<file path="src/rtl/timer_pkg.sv">
`default_nettype none
// ============================================================================
//  Module      : timer_pkg
//  Description : Shared types for the timer front end (control FSM states).
//  Revision    : 1.0 - initial release
// ============================================================================
package timer_pkg;

  // Control FSM encoding shared by the tick generator and any observers.
  typedef enum logic [1:0] {
    IDLE  = 2'b00,
    RUN   = 2'b01,
    PAUSE = 2'b10
  } timer_state_t;

endpackage : timer_pkg
`default_nettype wire

</file>
<file path="src/rtl/btn_debounce.sv">
`default_nettype none
// ============================================================================
//  Module      : btn_debounce
//  Description : 2-flop synchronizer, stability-count debouncer and registered
//                rising-edge detect. Produces a one-cycle press pulse; releases
//                produce nothing.
//  Revision    : 1.0 - initial release
// ============================================================================
module btn_debounce
  import timer_pkg::*;
#(
  parameter int DB_CNT = 500000
) (
  input  logic clk,
  input  logic rst_n,
  input  logic btn,
  output logic press
);

  localparam int            CW        = (DB_CNT > 1) ? $clog2(DB_CNT) : 1;
  localparam logic [CW-1:0] C_CNT_MAX = CW'(DB_CNT - 1);

  logic          r_sync1;
  logic          r_sync2;
  logic          r_db;
  logic          r_db_d;
  logic          r_press;
  logic [CW-1:0] r_cnt;

  // Two-stage synchronizer for the asynchronous raw button.
  always_ff @(posedge clk or negedge rst_n) begin
    if (!rst_n) begin
      r_sync1 <= 1'b0;
      r_sync2 <= 1'b0;
    end else begin
      r_sync1 <= btn;
      r_sync2 <= r_sync1;
    end
  end

  // Debounced level follows the synchronized level only after DB_CNT
  // consecutive mismatching cycles; any agreement restarts the count.
  always_ff @(posedge clk or negedge rst_n) begin
    if (!rst_n) begin
      r_cnt <= '0;
      r_db  <= 1'b0;
    end else if (r_sync2 == r_db) begin
      r_cnt <= '0;
    end else if (r_cnt == C_CNT_MAX) begin
      r_cnt <= '0;
      r_db  <= r_sync2;
    end else begin
      r_cnt <= r_cnt + 1'b1;
    end
  end

  // Registered rising-edge detect on the debounced level.
  always_ff @(posedge clk or negedge rst_n) begin
    if (!rst_n) begin
      r_db_d  <= 1'b0;
      r_press <= 1'b0;
    end else begin
      r_db_d  <= r_db;
      r_press <= r_db & ~r_db_d;
    end
  end

  assign press = r_press;

endmodule : btn_debounce
`default_nettype wire

</file>
<file path="src/rtl/timer_tick_gen.sv">
`default_nettype none
// ============================================================================
//  Module      : timer_tick_gen
//  Description : Timer chain front end. Debounces start/stop and clear
//                buttons, runs the IDLE/RUN/PAUSE control FSM and divides clk
//                into a one-cycle tick every DIV clocks while running.
//  Revision    : 1.0 - initial release
// ============================================================================
module timer_tick_gen
  import timer_pkg::*;
#(
  parameter int DIV    = 500000,
  parameter int DB_CNT = 500000
) (
  input  logic clk,
  input  logic rst_n,
  input  logic btn_ss,
  input  logic btn_clr,
  output logic tick,
  output logic running,
  output logic clr
);

  localparam int            PW        = (DIV > 1) ? $clog2(DIV) : 1;
  localparam logic [PW-1:0] C_PRE_MAX = PW'(DIV - 1);

  logic          w_ss_press;
  logic          w_clr_press;

  timer_state_t  r_state;
  timer_state_t  w_state_nxt;
  logic [PW-1:0] r_pre;
  logic [PW-1:0] w_pre_nxt;
  logic          r_tick;
  logic          w_tick_nxt;
  logic          r_running;
  logic          w_running_nxt;
  logic          r_clr;
  logic          w_clr_nxt;

  btn_debounce #(
    .DB_CNT (DB_CNT)
  ) u_db_ss (
    .clk   (clk),
    .rst_n (rst_n),
    .btn   (btn_ss),
    .press (w_ss_press)
  );

  btn_debounce #(
    .DB_CNT (DB_CNT)
  ) u_db_clr (
    .clk   (clk),
    .rst_n (rst_n),
    .btn   (btn_clr),
    .press (w_clr_press)
  );

  // State, prescaler and output strobes all update together.
  always_ff @(posedge clk or negedge rst_n) begin
    if (!rst_n) begin
      r_state   <= IDLE;
      r_pre     <= '0;
      r_tick    <= 1'b0;
      r_running <= 1'b0;
      r_clr     <= 1'b0;
    end else begin
      r_state   <= w_state_nxt;
      r_pre     <= w_pre_nxt;
      r_tick    <= w_tick_nxt;
      r_running <= w_running_nxt;
      r_clr     <= w_clr_nxt;
    end
  end

  // Next state and prescaler; clear beats start/stop, and any acted-on press
  // freezes the prescaler and suppresses the tick on that edge.
  always_comb begin
    w_state_nxt = r_state;
    w_pre_nxt   = r_pre;
    w_tick_nxt  = 1'b0;
    w_clr_nxt   = 1'b0;

    if (w_clr_press) begin
      w_state_nxt = IDLE;
      w_pre_nxt   = '0;
      w_clr_nxt   = 1'b1;
    end else if (w_ss_press) begin
      case (r_state)
        IDLE:    w_state_nxt = RUN;
        RUN:     w_state_nxt = PAUSE;
        PAUSE:   w_state_nxt = RUN;
        default: begin
          w_state_nxt = IDLE;
          w_pre_nxt   = '0;
        end
      endcase
    end else begin
      case (r_state)
        IDLE:    w_pre_nxt = '0;
        RUN: begin
          if (r_pre == C_PRE_MAX) begin
            w_pre_nxt  = '0;
            w_tick_nxt = 1'b1;
          end else begin
            w_pre_nxt  = r_pre + 1'b1;
          end
        end
        PAUSE:   w_pre_nxt = r_pre;
        default: begin
          w_state_nxt = IDLE;
          w_pre_nxt   = '0;
        end
      endcase
    end

    w_running_nxt = (w_state_nxt == RUN);
  end

  assign tick    = r_tick;
  assign running = r_running;
  assign clr     = r_clr;

endmodule : timer_tick_gen
`default_nettype wire

</file>
<file path="config.mk">
export PLATFORM = asap7
export DESIGN_NAME = timer_tick_gen
export DESIGN_NICKNAME = d
export VERILOG_FILES = /design/src/rtl/timer_pkg.sv /design/src/rtl/btn_debounce.sv /design/src/rtl/timer_tick_gen.sv
export SDC_FILE = /design/constraint.sdc
export NUM_CORES = 1
export LEC_CHECK = 0
export ABC_CLOCK_PERIOD_IN_PS = 530
export BUFFER_PORTS_ARGS = -buffer_cell BUFx2_ASAP7_75t_R
export CAP_MARGIN = 10
export CORE_MARGIN = 1
export CORE_UTILIZATION = 45
export CORNER = BC
export CTS_BUF_LIST = BUFx8_ASAP7_75t_R
export CTS_CLUSTER_DIAMETER = 25
export DETAILED_ROUTE_END_ITERATION = 8
export MAX_ROUTING_LAYER = M5
export PLACE_DENSITY = 0.64
export SLEW_MARGIN = 10
export SYNTH_ARGS = -nofsm -noshare
export SYNTH_HDL_FRONTEND = slang
export SYNTH_SLANG_ARGS = --single-unit
export TNS_END_PERCENT = 20
</file>
<file path="constraint.sdc">
# times in ps, capacitances in fF
create_clock -name clk -period 530 [get_ports clk]
set_clock_uncertainty 5 [all_clocks]
set_input_delay 26.5 -clock clk [delete_from_list [all_inputs] [get_ports clk]]
set_output_delay 26.5 -clock clk [all_outputs]
set_load 1 [all_outputs]
</file>
<file path="asap7_excerpts/config.mk">
# Excerpt of asap7/config.mk
# The design's config.mk overrides what is set with ?=.
export DONT_USE_CELLS          = *x1p*_ASAP7* *xp*_ASAP7*
export DONT_USE_CELLS          += SDF* ICG*
export IO_PLACER_H             ?= M4
export IO_PLACER_V             ?= M5
export PLACE_DENSITY ?= 0.60
export MIN_ROUTING_LAYER       ?= M2
export MIN_CLK_ROUTING_LAYER   ?= M4
export MAX_ROUTING_LAYER       ?= M7
</file>
<file path="asap7_excerpts/tech.lef">
# Excerpt of asap7/lef/asap7_tech_1x_201209.lef
LAYER M1
  TYPE ROUTING ;
  DIRECTION VERTICAL ;
  PITCH 0.036 ;
  WIDTH 0.018 ;
END M1
LAYER M2
  TYPE ROUTING ;
  DIRECTION HORIZONTAL ;
  WIDTH 0.018 ;
  PITCH 0.045 0.036 ;
END M2
LAYER M3
  TYPE ROUTING ;
  DIRECTION VERTICAL ;
  PITCH 0.036 ;
  WIDTH 0.018 ;
END M3
LAYER M4
  TYPE ROUTING ;
  DIRECTION HORIZONTAL ;
  PITCH 0.048 ;
  WIDTH 0.024 ;
END M4
LAYER M5
  TYPE ROUTING ;
  DIRECTION VERTICAL ;
  PITCH 0.048 ;
  WIDTH 0.024 ;
END M5
LAYER M6
  TYPE ROUTING ;
  DIRECTION HORIZONTAL ;
  PITCH 0.064 ;
  WIDTH 0.032 ;
END M6
LAYER M7
  TYPE ROUTING ;
  DIRECTION VERTICAL ;
  PITCH 0.064 ;
  WIDTH 0.032 ;
  TYPE ROUTING ;
  DIRECTION VERTICAL ;
END M7
# Excerpt of asap7/lef/asap7sc7p5t_28_R_1x_220121a.lef
SITE asap7sc7p5t
  CLASS CORE ;
  SIZE 0.054 BY 0.270 ;
END asap7sc7p5t
</file>
<file path="asap7_excerpts/setRC.tcl">
# Excerpt of asap7/setRC.tcl
# kohm/um and fF/um, for estimates until the routed wires are extracted.
set_layer_rc -layer M2 -resistance 4.62311E-02 -capacitance 1.84542E-01
set_layer_rc -layer M3 -resistance 3.63251E-02 -capacitance 1.53955E-01
set_layer_rc -layer M4 -resistance 2.03083E-02 -capacitance 1.89434E-01
set_layer_rc -layer M5 -resistance 1.93005E-02 -capacitance 1.71593E-01
set_layer_rc -layer M6 -resistance 1.18619E-02 -capacitance 1.76146E-01
set_layer_rc -layer M7 -resistance 1.25311E-02 -capacitance 1.47030E-01
set_wire_rc -signal -resistance 3.23151E-02 -capacitance 1.73323E-01
set_wire_rc -clock -resistance 5.13971E-02 -capacitance 1.44549E-01
</file>
<file path="asap7_excerpts/cells.lib">
/* An excerpt, not the whole library; the values are those that the flow read. Cells: for some kinds
   of gate, the type with the most total area after synthesis of the first run. It also covers part
   of the worst setup path after layout of the first run. Some of that path's arcs have their delay
   table, in full. The other tables are samples, cut to their first index points. All files have the
   units and conditions of the first. Everything else is left out. */
/* asap7/lib/NLDM/asap7sc7p5t_OA_RVT_FF_nldm_211120.lib.gz */
library (asap7sc7p5t_OA_RVT_FF_nldm_211120) {
  delay_model : table_lookup;
  capacitive_load_unit (1,ff);
  leakage_power_unit : "1pW";
  time_unit : "1ps";
  voltage_unit : "1V";
  input_threshold_pct_fall : 50;
  input_threshold_pct_rise : 50;
  nom_temperature : 0;
  nom_voltage : 0.77;
  output_threshold_pct_fall : 50;
  output_threshold_pct_rise : 50;
  slew_lower_threshold_pct_fall : 10;
  slew_lower_threshold_pct_rise : 10;
  slew_upper_threshold_pct_fall : 90;
  slew_upper_threshold_pct_rise : 90;
  operating_conditions (PVT_0P77V_0C) {
    process : 1;
    temperature : 0;
    voltage : 0.77;
  }
  cell (OAI21x1_ASAP7_75t_R) {
    area : 0.11664;
    leakage_power () {
      value : 91.5746;
    }
    pin (Y) {
      direction : output;
      function : "(!A1 * !A2) + (!B)";
      max_capacitance : 46.08;
    }
    pin (A1) {
      direction : input;
      capacitance : 1.23921;
      rise_capacitance : 1.23921;
      fall_capacitance : 1.22492;
    }
    pin (A2) {
      direction : input;
      capacitance : 1.07892;
      rise_capacitance : 1.07761;
      fall_capacitance : 1.07892;
    }
    pin (B) {
      direction : input;
      capacitance : 1.37889;
      rise_capacitance : 1.37827;
      fall_capacitance : 1.37889;
    }
  }
}
/* asap7/lib/NLDM/asap7sc7p5t_SIMPLE_RVT_FF_nldm_211120.lib.gz */
library (asap7sc7p5t_SIMPLE_RVT_FF_nldm_250407) {
  lu_table_template (delay_template_7x7) {
    variable_1 : input_net_transition;
    variable_2 : total_output_net_capacitance;
  }
  power_lut_template (power_template_7x7) {
    variable_1 : input_transition_time;
    variable_2 : total_output_net_capacitance;
  }
  cell (AND2x2_ASAP7_75t_R) {
    area : 0.08748;
    pin (Y) {
      direction : output;
      function : "(A * B)";
      max_capacitance : 92.16;
      timing () {
        related_pin : "B";
        timing_sense : positive_unate;
        timing_type : combinational;
        cell_rise (delay_template_7x7) {
          index_1 ("5, 10, 20, 40, 80, 160, 320");
          index_2 ("1.44, 2.88, 5.76, 11.52, 23.04, 46.08, 92.16");
          values ( \
            "14.5526, 17.064, 21.3821, 29.3052, 44.6323, 75.0805, 135.871", \
            "16.0074, 18.5079, 22.8394, 30.7643, 46.0984, 76.553, 137.348", \
            "18.674, 21.1732, 25.5252, 33.439, 48.7714, 79.2408, 140.036", \
            "22.2, 24.7497, 29.1523, 37.1895, 52.5519, 83.0027, 143.811", \
            "26.787, 29.3834, 33.8191, 41.8233, 57.2419, 87.7866, 148.593", \
            "32.2677, 35.0826, 39.6322, 47.6557, 62.9111, 93.4601, 154.605", \
            "38.3376, 41.5458, 46.4652, 54.6509, 69.957, 100.328, 161.188" \
          );
        }
      }
    }
    pin (A) {
      direction : input;
      capacitance : 0.565527;
      rise_capacitance : 0.565527;
      fall_capacitance : 0.554236;
    }
    pin (B) {
      direction : input;
      capacitance : 0.577011;
      rise_capacitance : 0.576139;
      fall_capacitance : 0.577011;
    }
  }
  cell (AND3x1_ASAP7_75t_R) {
    area : 0.08748;
    cell_leakage_power : 64.4823;
    leakage_power () {
      value : 64.4823;
    }
    pin (Y) {
      direction : output;
      function : "(A * B * C)";
      max_capacitance : 46.08;
      internal_power () {
        related_pin : "C";
        rise_power (power_template_7x7) {
          index_1 ("5, 10, 20");
          index_2 ("0.72, 1.44");
          values ( \
            "0.362125, 0.371959", \
            "0.351447, 0.361175", \
            "0.34154, 0.347904" \
          );
        }
      }
    }
    pin (A) {
      direction : input;
      capacitance : 0.653322;
      rise_capacitance : 0.652422;
      fall_capacitance : 0.653322;
    }
    pin (B) {
      direction : input;
      capacitance : 0.612447;
      rise_capacitance : 0.612447;
      fall_capacitance : 0.601276;
    }
    pin (C) {
      direction : input;
      capacitance : 0.645417;
      rise_capacitance : 0.645417;
      fall_capacitance : 0.633478;
    }
  }
  cell (NAND2x1_ASAP7_75t_R) {
    area : 0.08748;
    cell_leakage_power : 73.0228;
    leakage_power () {
      value : 73.0228;
    }
    pin (Y) {
      direction : output;
      function : "(!A) + (!B)";
      max_capacitance : 46.08;
    }
    pin (A) {
      direction : input;
      capacitance : 1.07898;
      rise_capacitance : 1.07898;
      fall_capacitance : 1.04531;
    }
    pin (B) {
      direction : input;
      capacitance : 1.08055;
      rise_capacitance : 1.07894;
      fall_capacitance : 1.08055;
    }
  }
  cell (OR3x1_ASAP7_75t_R) {
    area : 0.08748;
    pin (Y) {
      direction : output;
      function : "(A) + (B) + (C)";
      max_capacitance : 46.08;
      timing () {
        related_pin : "A";
        timing_sense : positive_unate;
        timing_type : combinational;
        cell_fall (delay_template_7x7) {
          index_1 ("5, 10, 20, 40, 80, 160, 320");
          index_2 ("0.72, 1.44, 2.88, 5.76, 11.52, 23.04, 46.08");
          values ( \
            "17.9991, 20.5635, 24.8166, 32.2026, 45.8747, 72.5993, 125.823", \
            "19.2306, 21.7854, 26.045, 33.4353, 47.1098, 73.841, 127.065", \
            "22.079, 24.6317, 28.8915, 36.2849, 49.9621, 76.7037, 129.928", \
            "26.5332, 29.1725, 33.542, 41.0852, 54.8386, 81.5859, 134.822", \
            "33.1559, 35.8486, 40.2492, 47.8224, 61.7935, 88.764, 142.04", \
            "43.2044, 46.103, 50.6897, 58.3465, 72.2511, 99.2284, 152.798", \
            "59.3552, 62.4705, 67.4788, 75.4555, 89.3861, 116.242, 169.615" \
          );
        }
      }
    }
    pin (A) {
      direction : input;
      capacitance : 0.653695;
      rise_capacitance : 0.653695;
      fall_capacitance : 0.652467;
    }
    pin (B) {
      direction : input;
      capacitance : 0.613187;
      rise_capacitance : 0.60146;
      fall_capacitance : 0.613187;
    }
    pin (C) {
      direction : input;
      capacitance : 0.646268;
      rise_capacitance : 0.633163;
      fall_capacitance : 0.646268;
    }
  }
}
/* asap7/lib/NLDM/asap7sc7p5t_SEQ_RVT_FF_nldm_220123.lib */
library (asap7sc7p5t_SEQ_RVT_FF_nldm_220123) {
  lu_table_template (delay_template_7x7) {
    variable_1 : input_net_transition;
    variable_2 : total_output_net_capacitance;
  }
  power_lut_template (passive_power_template_7x1) {
    variable_1 : input_transition_time;
  }
  cell (DFFASRHQNx1_ASAP7_75t_R) {
    area : 0.37908;
    leakage_power () {
      value : 190.671;
    }
    pin (QN) {
      direction : output;
      function : "IQN";
      max_capacitance : 46.08;
      timing () {
        related_pin : "CLK";
        timing_sense : non_unate;
        timing_type : rising_edge;
        cell_fall (delay_template_7x7) {
          index_1 ("5, 10, 20, 40, 80, 160, 320");
          index_2 ("0.72, 1.44, 2.88, 5.76, 11.52, 23.04, 46.08");
          values ( \
            "36.5224, 40.4407, 46.7566, 56.3899, 71.9257, 99.6584, 153.253", \
            "38.0546, 41.9779, 48.2945, 57.9249, 73.4601, 101.169, 154.744", \
            "40.8568, 44.7739, 51.0991, 60.73, 76.2625, 103.966, 157.508", \
            "45.0069, 48.9207, 55.2367, 64.8754, 80.4174, 108.155, 161.747", \
            "50.5199, 54.4289, 60.7485, 70.3828, 85.9414, 113.695, 167.257", \
            "57.7569, 61.6462, 67.9493, 77.5765, 93.1119, 120.851, 174.49", \
            "66.8251, 70.6945, 76.9778, 86.5942, 102.135, 129.85, 183.41" \
          );
        }
      }
    }
    pin (CLK) {
      direction : input;
      capacitance : 0.503152;
      rise_capacitance : 0.503152;
      fall_capacitance : 0.502958;
      internal_power () {
        when : "(!D * !RESETN * !SETN * !QN)";
        rise_power (passive_power_template_7x1) {
          index_1 ("5, 10");
          values ( \
            "0.3345, 0.32966" \
          );
        }
      }
    }
    pin (D) {
      direction : input;
      capacitance : 0.623429;
      rise_capacitance : 0.623429;
      fall_capacitance : 0.620511;
    }
    pin (RESETN) {
      direction : input;
      capacitance : 0.802909;
      rise_capacitance : 0.802909;
      fall_capacitance : 0.800303;
    }
    pin (SETN) {
      direction : input;
      capacitance : 1.16446;
      rise_capacitance : 1.16211;
      fall_capacitance : 1.16446;
    }
    ff (IQN,IQNN) {
      clear : "!SETN";
      clocked_on : "CLK";
      next_state : "!D";
      preset : "!RESETN";
    }
  }
}
</file>
=== The excerpt's cells in the synthesized netlist of the first run ===
{| class="wikitable"
|+ Instances and area
! library cell !! count !! area of all instances (um2)
|-
| DFFASRHQNx1 || 71 || 26.915
|-
| AND3x1 || 37 || 3.237
|-
| NAND2x1 || 29 || 2.537
|-
| OAI21x1 || 19 || 2.216
|-
| OR3x1 || 20 || 1.750
|-
| AND2x2 || 17 || 1.487
|-
| types not in the excerpt (22) || 107 || 10.468
|-
| total || 300 || 48.610
|}

=== Worst setup path after layout of the first run, arc by arc ===
Extracted parasitics: loads include the wires, and delays are computed at the effective capacitance, not at the whole load.

* Path type: reg-to-reg
* Launch clock arrival: 39.6 ps

{| class="wikitable"
|+ Arcs
! library cell !! arc !! edge in and out !! wire delay to the input (ps) !! input slew (ps) !! load capacitance (fF) !! arc delay (ps)
|-
| DFFASRHQNx1 || CLK->QN || rise->fall || 0.0 || 11.1 || 4.33 || 53.3
|-
| OR5x1 || E->Y || fall->fall || 0.3 || 35.6 || 5.72 || 52.1
|-
| OR3x1 || A->Y || fall->fall || 0.6 || 37.8 || 3.45 || 34.3
|-
| OR3x1 || C->Y || fall->fall || 0.5 || 23.2 || 4.06 || 32.4
|-
| OR4x1 || D->Y || fall->fall || 0.3 || 26.0 || 3.84 || 38.7
|-
| XOR2x2 || B->Y || fall->rise || 0.3 || 26.7 || 0.59 || 28.3
|-
| AND2x2 || B->Y || rise->rise || 0.0 || 6.8 || 0.73 || 13.8
|}

* Data arrival time: 294.6 ps
* Required time: 551.0 ps
* Setup slack: 256.4 ps

==> results.yml, run 1 <==
setup_path:
  crit_top_cell: "OR3x1"
  path_delay_family: "simple AND/OR/NAND/NOR gates"
  critPathSlowestCell: "DFFASRHQNx1"
  critical_path.startpoint_type: "flip-flop"
  r2r_end: "u_db_clr.r_cnt[17]$_DFF_PN0_"
  r2r_slack_ps: 256
  crit_chain: "OR5x1 > OR3x1 > OR3x1 > OR4x1 > XOR2x2 > AND2x2"
  path_buf_inv: 0
  crit_path_max_incr_delay_ps: 53
  timing.rr.start: "u_db_clr.r_cnt[0]$_DFF_PN0_"
  rr_worst_depth: 6
  endpoint_kind: "flip-flop"
  critPathMaxFanout: 7
  cp_num_cells: 6
  cp_data_arrival_time_ps: 295
  critical_path_class: "reg2reg"
  required_ps: 551
power_and_ir_drop:
  p_per_area_mw_per_mm2: 5280
  p_leak_nw: 24.4
  peakVddDrop_mv: 2.02
route:
  avgRoutedWirePerCell_um: 1.55
  vias_per_cell: 6.54
  drt_first_pass_iters: 3
  drc: 0
  finalWirelength_um: 719
  drtAntennaViolNets: 0
  dr.first_iter.drc_count: 73
  vias: 3030
timing:
  slew_headroom_pct: 25.1
  max_freq_mhz: 3660
  hold_violations: 0
  rsz0062_at_grt: "no"
  fin_crit_sh_pct: 51.6
  setup_viol: 0
  period_needed_ps: 274
  worst_pin_slew_ps: 240
  setup_tns_ps: 0
  slew_violations: 0
clock_network:
  post_cts_resized: 0
  clock_path_buffers: 2
  insertion_delay_ps: 40
  clk_pin_slew_ps: 11
  clock_sinks: 71
  cts_buffers: 9
  cts_tree: "built"
  h-tree-depth: 3
  cts_root_buf: "BUFx8"
final_layout:
  area_growth_pct: 15.3
  design_area_um2: 56.0
  n_fill_cell: 562
  drive_above_1_share_pct: 23.0
  layout.nets: 387
  antenna_cells: 0
  fin_util_pct: 53.0
floorplanning:
  rows: 38
  fp.dieH_um: 12.4
  core_area_um2: 106
  io-pin-count: 7
  dieArea_um2: 154
  start_util_pct: 45.9
  die_x_um: 12.4
placed_design:
  port_buffers: 6
  gp_congestion: 0.530
  dpl_cell_area_um2: 53.7
  hpwl_um: 474
logic_synthesis:
  avgSynthCellArea_um2: 0.162
  synthCells: 300
  ys_seq_area_share_pct: 55.4
  synthesis.area_um2: 48.6
  ys_ff_latch: 71
  synthDistinctLibCells: 28
  yosysWarnings: 1
run_status:
  status: "finished clean"
worst_hold_path:
  whs_endpoint: "u_db_clr.r_sync1$_DFF_PN0_"
  hold_depth: 3
  min-delay-start: "btn_clr"
  hold_class: "in2reg"
grt:
  grt_max_degree: 72
  grt-ovfl-total: 0
  grt_pass1_vias: 2736
  grtUsageTotal_pct: 8.00
  grt_first_pass_wirelength_um: 1220
flow_run:
  max-cap-violations: 0
[cells in the final DEF, fill, tap and decap left out, drive strengths merged]
master	count
DFFASRHQN	71
OR5	8
OA21	5
OR3	24
TIEHI	71
NOR2	3
NOR3	1
OR4	12
XOR2	11
OR2	12
INV	27
XNOR2	3
OAI21	19
OA211	9
AND4	4
AND3	38
AND5	1
AND2	17
NAND2	29
BUF	20
AO21	2
[cell families (layout without fill, tap and decap cells)]
kind of cell	count (synthesis)	after routing	synth area share [%]
AOI/OAI and AO/OA	35	35	8.13
xor gates and xnor gates	14	14	4.62
buffers and inverters	30	47	3.27
DFF	71	71	55.4
other	1	71	0.0900
and+or+nand+nor	149	149	28.5
[how the worst max path moves through the flow]
| stage | endpoint | start |
|---|---|---|
| floorplan | u_db_ss.r_cnt[18]$_DFF_PN0_ | u_db_ss.r_cnt[0]$_DFF_PN0_ |
| global placement | u_db_clr.r_cnt[17]$_DFF_PN0_ | u_db_clr.r_cnt[0]$_DFF_PN0_ |
| detailed placement | u_db_clr.r_cnt[17]$_DFF_PN0_ | u_db_clr.r_cnt[0]$_DFF_PN0_ |
| CTS | u_db_clr.r_cnt[17]$_DFF_PN0_ | u_db_clr.r_cnt[0]$_DFF_PN0_ |
| global route | u_db_clr.r_cnt[17]$_DFF_PN0_ | u_db_clr.r_cnt[0]$_DFF_PN0_ |
| finish | u_db_clr.r_cnt[17]$_DFF_PN0_ | u_db_clr.r_cnt[0]$_DFF_PN0_ |
[tightest hold or removal path, stage by stage]
cell and delay, ps:
BUFx2 10, BUFx2 12, BUFx2 12
[synth_stat cells]
cell / number / share of area [%]
OA211x2: 9 / 2.2
AO21x1: 2 / 0.36
OR3x1: 20 / 3.6
OR2x4: 2 / 0.48
OAI21x1: 19 / 4.6
OR4x1: 10 / 2.1
AND3x2: 1 / 0.21
AND5x1: 1 / 0.24
AND3x1: 37 / 6.7
OR3x4: 3 / 0.81
BUFx2: 5 / 0.75
DFFASRHQNx1: 71 / 55
XOR2x2: 11 / 3.6
INVx1: 22 / 2.0
OA21x2: 5 / 1.0
OR3x2: 1 / 0.21
OR4x2: 2 / 0.48
NOR2x1: 3 / 0.54
AND4x1: 4 / 0.84
NOR3x1: 1 / 0.33
TIEHIx1: 1 / 0.090
NAND2x1: 29 / 5.2
OR2x2: 10 / 1.8
AND2x2: 17 / 3.1
BUFx3: 3 / 0.54
OR5x2: 1 / 0.27
OR5x1: 7 / 1.7
XNOR2x2: 3 / 0.99
[flip-flops by register name, summed over array words and instances (netlist names), 2 cells and up]
name and cells:
r_pre 19, u_db_ss.r_cnt 19, u_db_clr.r_cnt 19, r_state 2
[per-layer routing]
metal | part of all wire, % | global-route usage [%] | routed length (um) | vias up
M2 | 41 | 14.4 | 297 | 1766
M4 | 6.0 | 1.42 | 43 | 12
M7 | 0 | - | 0 | -
M3 | 50 | 11.9 | 361 | 120
M6 | 0 | - | 0 | 0
M5 | 2.2 | 2.59 | 16 | 0
M1 | - | - | - | 1132
[through the flow]
| step | hold WS (ps) | setup WS [ps] | std cells | power [mW] |
|---|---|---|---|---|
| floorplan | 4.60 | 270 | 370 | 0.132 |
| global placement | 22.6 | 264 | 444 | 0.136 |
| detailed placement | 22.6 | 260 | 444 | 0.137 |
| CTS | 3.04 | 258 | 463 | 0.298 |
| global route | 2.45 | 250 | 463 | 0.306 |
| finish | 3.81 | 256 | 463 | 0.296 |
[cell type report]
type / count / area (um^2) / area share, %
Clock inverter: 5 / 0.306 / 0.546
Clock buffer: 10 / 1.75 / 3.12
Tap cell: 76 / 2.22 / 3.95
Sequential cell: 71 / 26.9 / 48.0
Multi-Input combinational cell: 198 / 20.1 / 35.8
Timing Repair Buffer: 10 / 0.729 / 1.30
Tie cell: 71 / 3.11 / 5.54
Inverter: 22 / 0.962 / 1.72
[report_power, final]
| part | total, mW | internal [mW] | switching [mW] |
|---|---|---|---|
| clock | 0.161 | 0.0883 | 0.0728 |
| sequential | 0.119 | 0.116 | 0.00219 |
| combinational | 0.0162 | 0.00438 | 0.0118 |
[repair_timing]
item                       CTS  global route
hold buffers                 4             0
hold endpoints to repair     2             0
setup endpoints to repair    0             0
setup buffers                0             0
Power figures use the tool's default switching activity.
==> run 2, diff against run 1 <==
--- a/config.mk
+++ b/config.mk
@@ -5,7 +5,8 @@
 export SDC_FILE = /design/constraint.sdc
 export NUM_CORES = 1
 export LEC_CHECK = 0
-export ABC_CLOCK_PERIOD_IN_PS = 530
+export ABC_AREA = 1
+export ABC_CLOCK_PERIOD_IN_PS = 230
 export BUFFER_PORTS_ARGS = -buffer_cell BUFx2_ASAP7_75t_R
 export CAP_MARGIN = 10
 export CORE_MARGIN = 1
@@ -15,7 +16,7 @@
 export CTS_CLUSTER_DIAMETER = 25
 export DETAILED_ROUTE_END_ITERATION = 8
 export MAX_ROUTING_LAYER = M5
-export PLACE_DENSITY = 0.64
+export PLACE_DENSITY = 0.66
 export SLEW_MARGIN = 10
 export SYNTH_ARGS = -nofsm -noshare
 export SYNTH_HDL_FRONTEND = slang
==> constraint.sdc (replaced) <==
# times in ps, capacitances in fF
create_clock -name clk -period 230 [get_ports clk]
set_clock_uncertainty 5 [all_clocks]
set_input_delay 11.5 -clock clk [delete_from_list [all_inputs] [get_ports clk]]
set_output_delay 11.5 -clock clk [all_outputs]
set_load 1 [all_outputs]
==> run 2 against run 1 <==
- first-iteration DRC count shrank 32%
- global-route usage grew 0.37 points
- power grew 140%
- area after synthesis grew 19%
- sequential power grew 130%
- critical path depth grew 2
- sequential share of layout area shrank 7.7 points
- highest routed layer unchanged
- worst hold slack lost 2.3 ps
==> results.yml, run 2 <==
logic_synthesis:
  synthSimpleGateAreaFrac_pct: 33.1
  synth_top_area_share_pct: 46.7
  synthDistinctLibCells: 29
  ys_seq_area_share_pct: 46.7
  synthTopCellsByArea: "DFFASRHQNx1 (47%), NOR2x1 (9.1%), NAND2x1 (5.2%), INVx1 (4.9%), AND3x1 (4.3%)"
  synth_commonest_cells: "DFFASRHQNx1 (71), INVx1 (64), NOR2x1 (60)"
  synthArstFlopShare_pct: 100
  avgSynthCellArea_um2: 0.144
  synth_compound_area_share_pct: 10.6
  synth_adder_area_share_pct: 0
  synthCells: 400
  yosysMostFrequentCell: "DFFASRHQNx1"
  yosysWarnings: 1
  synth_top_cell_by_area: "DFFASRHQNx1"
  synth-main-ff-cell: "DFFASRHQNx1"
  synthesis.area_um2: 57.6
  synth_comb_area_leader: "simple AND/OR/NAND/NOR gates"
  ys_ff_latch: 71
  synth_xor_area_share_pct: 3.62
setup_path:
  crit_top_cell: "NOR2x1"
  crit_path_max_incr_delay_ps: 53
  endpoint_kind: "flip-flop"
  crit_chain: "NOR2x2 > AND2x2 > INVx2 > NOR2x1 > NAND3x1 > BUFx3 > NOR2x1 > NOR3x1"
  cp_data_arrival_time_ps: 231
  required_ps: 251
  path_buf_inv: 2
  critical_path_class: "reg2reg"
  critPathSlowestCell: "DFFASRHQNx1"
  critPathMaxFanout: 8
  critical_path.startpoint_type: "flip-flop"
  path_delay_family: "simple AND/OR/NAND/NOR gates"
final_layout:
  design_area_um2: 66.8
  antenna_cells: 0
  layout.nets: 505
  multi_input_area_um2: 27.3
  most-common-layout-cells: "DFFASRHQNx1 (71), TIEHIx1 (71), INVx1 (64), NOR2x1 (60), NAND2x1 (34)"
  area_growth_pct: 15.9
  final-seq-area_um2: 26.9
  n_fill_cell: 644
  reg_top3: "r_pre x19, u_db_clr.r_cnt x19, u_db_ss.r_cnt x19"
  fin_util_pct: 53.4
  drive_above_1_share_pct: 18.0
floorplanning:
  io-pin-count: 7
  rows: 41
  die_x_um: 13.3
  core_area_um2: 125
  dieArea_um2: 177
  fp.dieH_um: 13.3
  start_util_pct: 46.1
timing:
  rsz0062_at_grt: "no"
  setup_viol: 0
  hold_violations: 0
  period_needed_ps: 210
  holdWs_ps: 1.52
  worst_pin_slew_ps: 127
  slew_violations: 0
  max_freq_mhz: 4770
  fin_crit_sh_pct: 91.2
  setup_tns_ps: 0
  slew_headroom_pct: 60.4
route:
  drc: 0
  finalWirelength_um: 850
  drt-m2-wl_um: 373
  wl_m4_um: 42
  drt_first_pass_iters: 4
  avgRoutedWirePerCell_um: 1.45
  vias_per_cell: 6.04
  top_layer: "M5"
  dr_wl_m3_um: 415
  dr.first_iter.drc_count: 50
  drtAntennaViolNets: 0
  vias: 3547
clock_network:
  cts_root_buf: "BUFx8"
  clock_sinks: 71
  clk_pin_slew_ps: 13
  cts_buffers: 9
  insertion_delay_ps: 41
  cts_tree: "built"
  post_cts_resized: 0
  h-tree-depth: 3
  postCtsSetupBuffers: 0
  clock_path_buffers: 2
power_and_ir_drop:
  peakVddDrop_mv: 5.33
  p_per_area_mw_per_mm2: 10600
  p_leak_nw: 29.2
  fin_total_pwr_uw: 707
grt:
  grt_max_degree: 72
  grt-ovfl-total: 0
  grt_first_pass_wirelength_um: 1480
  grt_pass1_vias: 3338
  grtUsageTotal_pct: 8.37
worst_hold_path:
  hold_class: "in2async"
placed_design:
  gp_congestion: 0.575
  dpl_cell_area_um2: 63.9
  port_buffers: 6
  hpwl_um: 618
flow_run:
  max-cap-violations: 0
run_status:
  status: "finished clean"
run 2: cell types whose count changed in the layout (fill, tap and decap cells not counted), moves of 7 or more:
cell,delta
AND3x1,-9
NAND3x1,+13
OR3x1,-19
OR2x2,-10
NOR2x2,+7
OA211x2,-9
AO21x1,+11
OR5x1,-7
NOR2x1,+57
AOI21x1,+15
INVx1,+41
NOR3x1,+11
run 2: cell type report:
type	count	share of cell area (%)
clock buffer	10	2.62
clock inverter	5	0.611
inverter	69	4.63
multi-input combinational	256	40.8
sequential	71	40.3
tap	82	3.58
tie	71	4.65
timing repair buffer	23	2.75
run 2: power by group:
| group | switching, mW | internal, mW |
|---|---|---|
| Sequential | 0.00467 | 0.267 |
| Clock | 0.182 | 0.208 |
| Combinational | 0.0330 | 0.0119 |
| Total | 0.219 | 0.488 |
run 2: kinds of logic after synthesis:
group | Yosys count
compound gates | 55
xor+xnor | 13
buf+inv | 72
flops | 71
other cells | 1
simple gates | 188
run 2: final timing paths:
| check | startpoint | end | slack (ps) | depth (start not counted) |
|---|---|---|---|---|
| max | u_db_clr.r_cnt[0]$_DFF_PN0_ | u_db_clr.r_cnt[16]$_DFF_PN0_ | 20 | 8 |
| min | rst_n | u_db_ss.r_db$_DFFE_PN0P_ | 2 | 4 |
| max reg2reg | u_db_clr.r_cnt[0]$_DFF_PN0_ | u_db_clr.r_cnt[16]$_DFF_PN0_ | 20 | 8 |
| min reg2reg | u_db_clr.r_sync1$_DFF_PN0_ | u_db_clr.r_sync2$_DFF_PN0_ | 27 | 1 |
| max in group asynchronous | rst_n | u_db_clr.r_cnt[15]$_DFF_PN0_ | 180 | 4 |
| min in group clk | btn_clr | u_db_clr.r_sync1$_DFF_PN0_ | 11 | 5 |
run 2: repair_timing:
item,in CTS,in global routing
setup endpoints to repair,0,0
hold buffers,10,0
hold endpoints to repair,73,0
run 2: metrics by stage:
stage / setup slack, ps / instances
floorplan: 35.4 / 470
CTS: 22.0 / 587
global placement: 26.7 / 562
global route: 13.0 / 587
detailed placement: 24.8 / 562
finish: 20.3 / 587
run 2: worst min-delay path: cells and delay by family:
family   cells  cell delay [ps]
buf+inv      4               55
run 2: layer usage:
layer	GRT usage (%)	up-vias
M7	-	-
M6	-	0
M5	2.39	0
M4	1.66	18
M3	12.3	100
M2	15.3	2027
M1	-	1402
==> run 3, diff against run 2 <==
--- a/config.mk
+++ b/config.mk
@@ -5,10 +5,11 @@
 export SDC_FILE = /design/constraint.sdc
 export NUM_CORES = 1
 export LEC_CHECK = 0
-export ABC_AREA = 1
+export ABC_AREA = 0
 export ABC_CLOCK_PERIOD_IN_PS = 230
 export BUFFER_PORTS_ARGS = -buffer_cell BUFx2_ASAP7_75t_R
 export CAP_MARGIN = 10
+export CORE_ASPECT_RATIO = 1.2
 export CORE_MARGIN = 1
 export CORE_UTILIZATION = 45
 export CORNER = BC
@@ -17,7 +18,7 @@
 export DETAILED_ROUTE_END_ITERATION = 8
 export MAX_ROUTING_LAYER = M5
 export PLACE_DENSITY = 0.66
-export SLEW_MARGIN = 10
+export SLEW_MARGIN = 20
 export SYNTH_ARGS = -nofsm -noshare
 export SYNTH_HDL_FRONTEND = slang
 export SYNTH_SLANG_ARGS = --single-unit
==> run 3 against run 2 <==
- the run now ends with hold timing, setup timing unresolved
- first-iteration DRC count is 120% higher
- worst hold slack worse by 3.3 ps
- power is 0.43% higher
- register-to-register slack worse by 23 ps
- core utilization is 5.1 points higher
- sequential power hardly changed
- sequential cell count stayed put
- critical path depth is 2 lower
- sequential share of layout area is 3.7 points higher
- critical endpoint is now u_db_ss.r_cnt[18]$_DFF_PN0_
- largest cell class is now sequential cells
- highest routed layer unchanged
==> results.yml, run 3 (synthesis gave the netlist of run 1 again) <==
placed_design:
  hpwl_um: 538
  gp_congestion: 0.537
  dpl_cell_area_um2: 58.0
  place_inst: 497
  port_buffers: 6
setup_path:
  endpoint_kind: "flip-flop"
  cp_data_arrival_time_ps: 253
  critPathMaxFanout: 4
  required_ps: 251
  critical_path.startpoint_type: "flip-flop"
  critical_path_class: "reg2reg"
  rr_worst_depth: 6
floorplanning:
  start_util_pct: 46.5
  core_area_um2: 105
  dieArea_um2: 154
  io-pin-count: 7
  rows: 41
  die_x_um: 11.5
  fp.dieH_um: 13.4
final_layout:
  final-seq-area_um2: 26.9
  most-common-layout-cells: "DFFASRHQNx1 (71), TIEHIx1 (71), BUFx3 (50), AND3x1 (37), NAND2x1 (29)"
  layout.nets: 443
  drive_above_1_share_pct: 32.7
  area_growth_pct: 25.9
  multi_input_area_um2: 20.1
  antenna_cells: 0
  design_area_um2: 61.2
  fin_cells: 523
  n_fill_cell: 546
  reg_top3: "r_pre x19, u_db_clr.r_cnt x19, u_db_ss.r_cnt x19"
grt:
  grt-ovfl-total: 0
  grtUsageTotal_pct: 8.49
  grt_first_pass_wirelength_um: 1320
  grt_pass1_vias: 2996
  grt_max_degree: 49
timing:
  holdWs_ps: -1.74
  setup_tns_ps: -2.74
  slew_headroom_pct: 69.0
  setup_viol: 1
  max_freq_mhz: 4300
  fin_ws_ps: -2.74
  slew_violations: 0
  worst_pin_slew_ps: 99.1
  period_needed_ps: 233
  fin_crit_sh_pct: 101
  hold_violations: 2
  rsz0062_at_grt: "yes"
flow_run:
  max-cap-violations: 0
route:
  top_layer: "M5"
  drtAntennaViolNets: 0
  avgRoutedWirePerCell_um: 1.46
  dr_wl_m3_um: 404
  drt-m2-wl_um: 304
  vias: 3144
  wl_m4_um: 35
  dr.first_iter.drc_count: 110
  drc: 0
  vias_per_cell: 6.01
  drt_first_pass_iters: 3
  finalWirelength_um: 762
clock_network:
  clk_pin_slew_ps: 11
  cts_root_buf: "BUFx8"
  insertion_delay_ps: 40
  clock_path_buffers: 2
  cts_buffers: 9
  cts_tree: "built"
  post_cts_resized: 0
  h-tree-depth: 3
  clock_sinks: 71
power_and_ir_drop:
  p_per_area_mw_per_mm2: 11600
  peakVddDrop_mv: 3.85
  fin_total_pwr_uw: 710
  p_leak_nw: 32.3
run_status:
  status: "finished, violations left"
  violations: "hold timing, setup timing"
worst_hold_path:
  hold_class: "in2async"
## run 3: cell types whose count changed in the layout (fill, tap and decap cells not counted), sizes merged, moves of 8 or more
cell / before / now
INV: 74 / 23
OR5: 0 / 8
AND3: 29 / 38
NAND3: 13 / 0
NOR3: 12 / 1
OR2: 0 / 12
OR3: 1 / 24
BUF: 33 / 78
AOI21: 15 / 0
NOR2: 67 / 3
AO21: 13 / 2
OA211: 0 / 9
## run 3: cell type report
cell class,instances,area share [%]
flip-flops and latches,71,44.0
multi-input cells,198,32.8
tie cells,71,5.07
repair buffers,66,9.17
well taps,82,3.91
inverters,22,1.57
clock inverters,1,0.0953
clock buffers,12,3.43
## run 3: repair_timing
item                                    CTS  global route
endpoints found under the hold margin    25             0
hold buffers                              9             0
setup buffers                             2             2
endpoints found under the setup margin    2            16
pin swaps                                 0             6
## run 3: path summary, 6_finish.rpt
kind / slack, ps / start / to
min in group clk: 1 / btn_ss / u_db_ss.r_sync1$_DFF_PN0_
max: -3 / u_db_ss.r_cnt[2]$_DFF_PN0_ / u_db_ss.r_cnt[18]$_DFF_PN0_
max reg2reg: -3 / u_db_ss.r_cnt[2]$_DFF_PN0_ / u_db_ss.r_cnt[18]$_DFF_PN0_
min reg2reg: 27 / u_db_clr.r_sync1$_DFF_PN0_ / u_db_clr.r_sync2$_DFF_PN0_
max in group asynchronous: 186 / rst_n / u_db_clr.r_cnt[14]$_DFF_PN0_
min: -2 / rst_n / r_pre[4]$_DFFE_PN0P_
## run 3: power by group
part           internal [mW]  switching (mW)  leakage [nW]
registers              0.268         0.00246          7.17
logic                 0.0166          0.0314          23.2
clock network          0.236           0.155          1.86
total                  0.521           0.189          32.3
## run 3: worst max-delay path: stages, from the launching register on
cell and delay, ps:
DFFASRHQNx1 41, OR5x2 41, OR4x2 34, OR4x2 33
OR3x2 27, XOR2x2 24, AND2x2 14
## run 3: routing by layer
| metal | GRT usage [%] | vias to the layer above |
|---|---|---|
| M5 | 2.75 | 0 |
| M2 | 14.5 | 1791 |
| M4 | 1.39 | 14 |
| M7 | - | - |
| M3 | 13.3 | 97 |
| M1 | - | 1242 |
| M6 | - | 0 |
## run 3: stage by stage
step	hold WS, ps	worst slack [ps]	utilization [%]
2_1_floorplan	-10.4	-23.6	-
6_report	-1.74	-2.74	58.5
3_3_place_gp	7.67	0.965	55.5
5_1_grt	0.157	-5.83	58.5
4_1_cts	0.103	-1.67	58.3
3_5_place_dp	7.65	-2.35	55.5
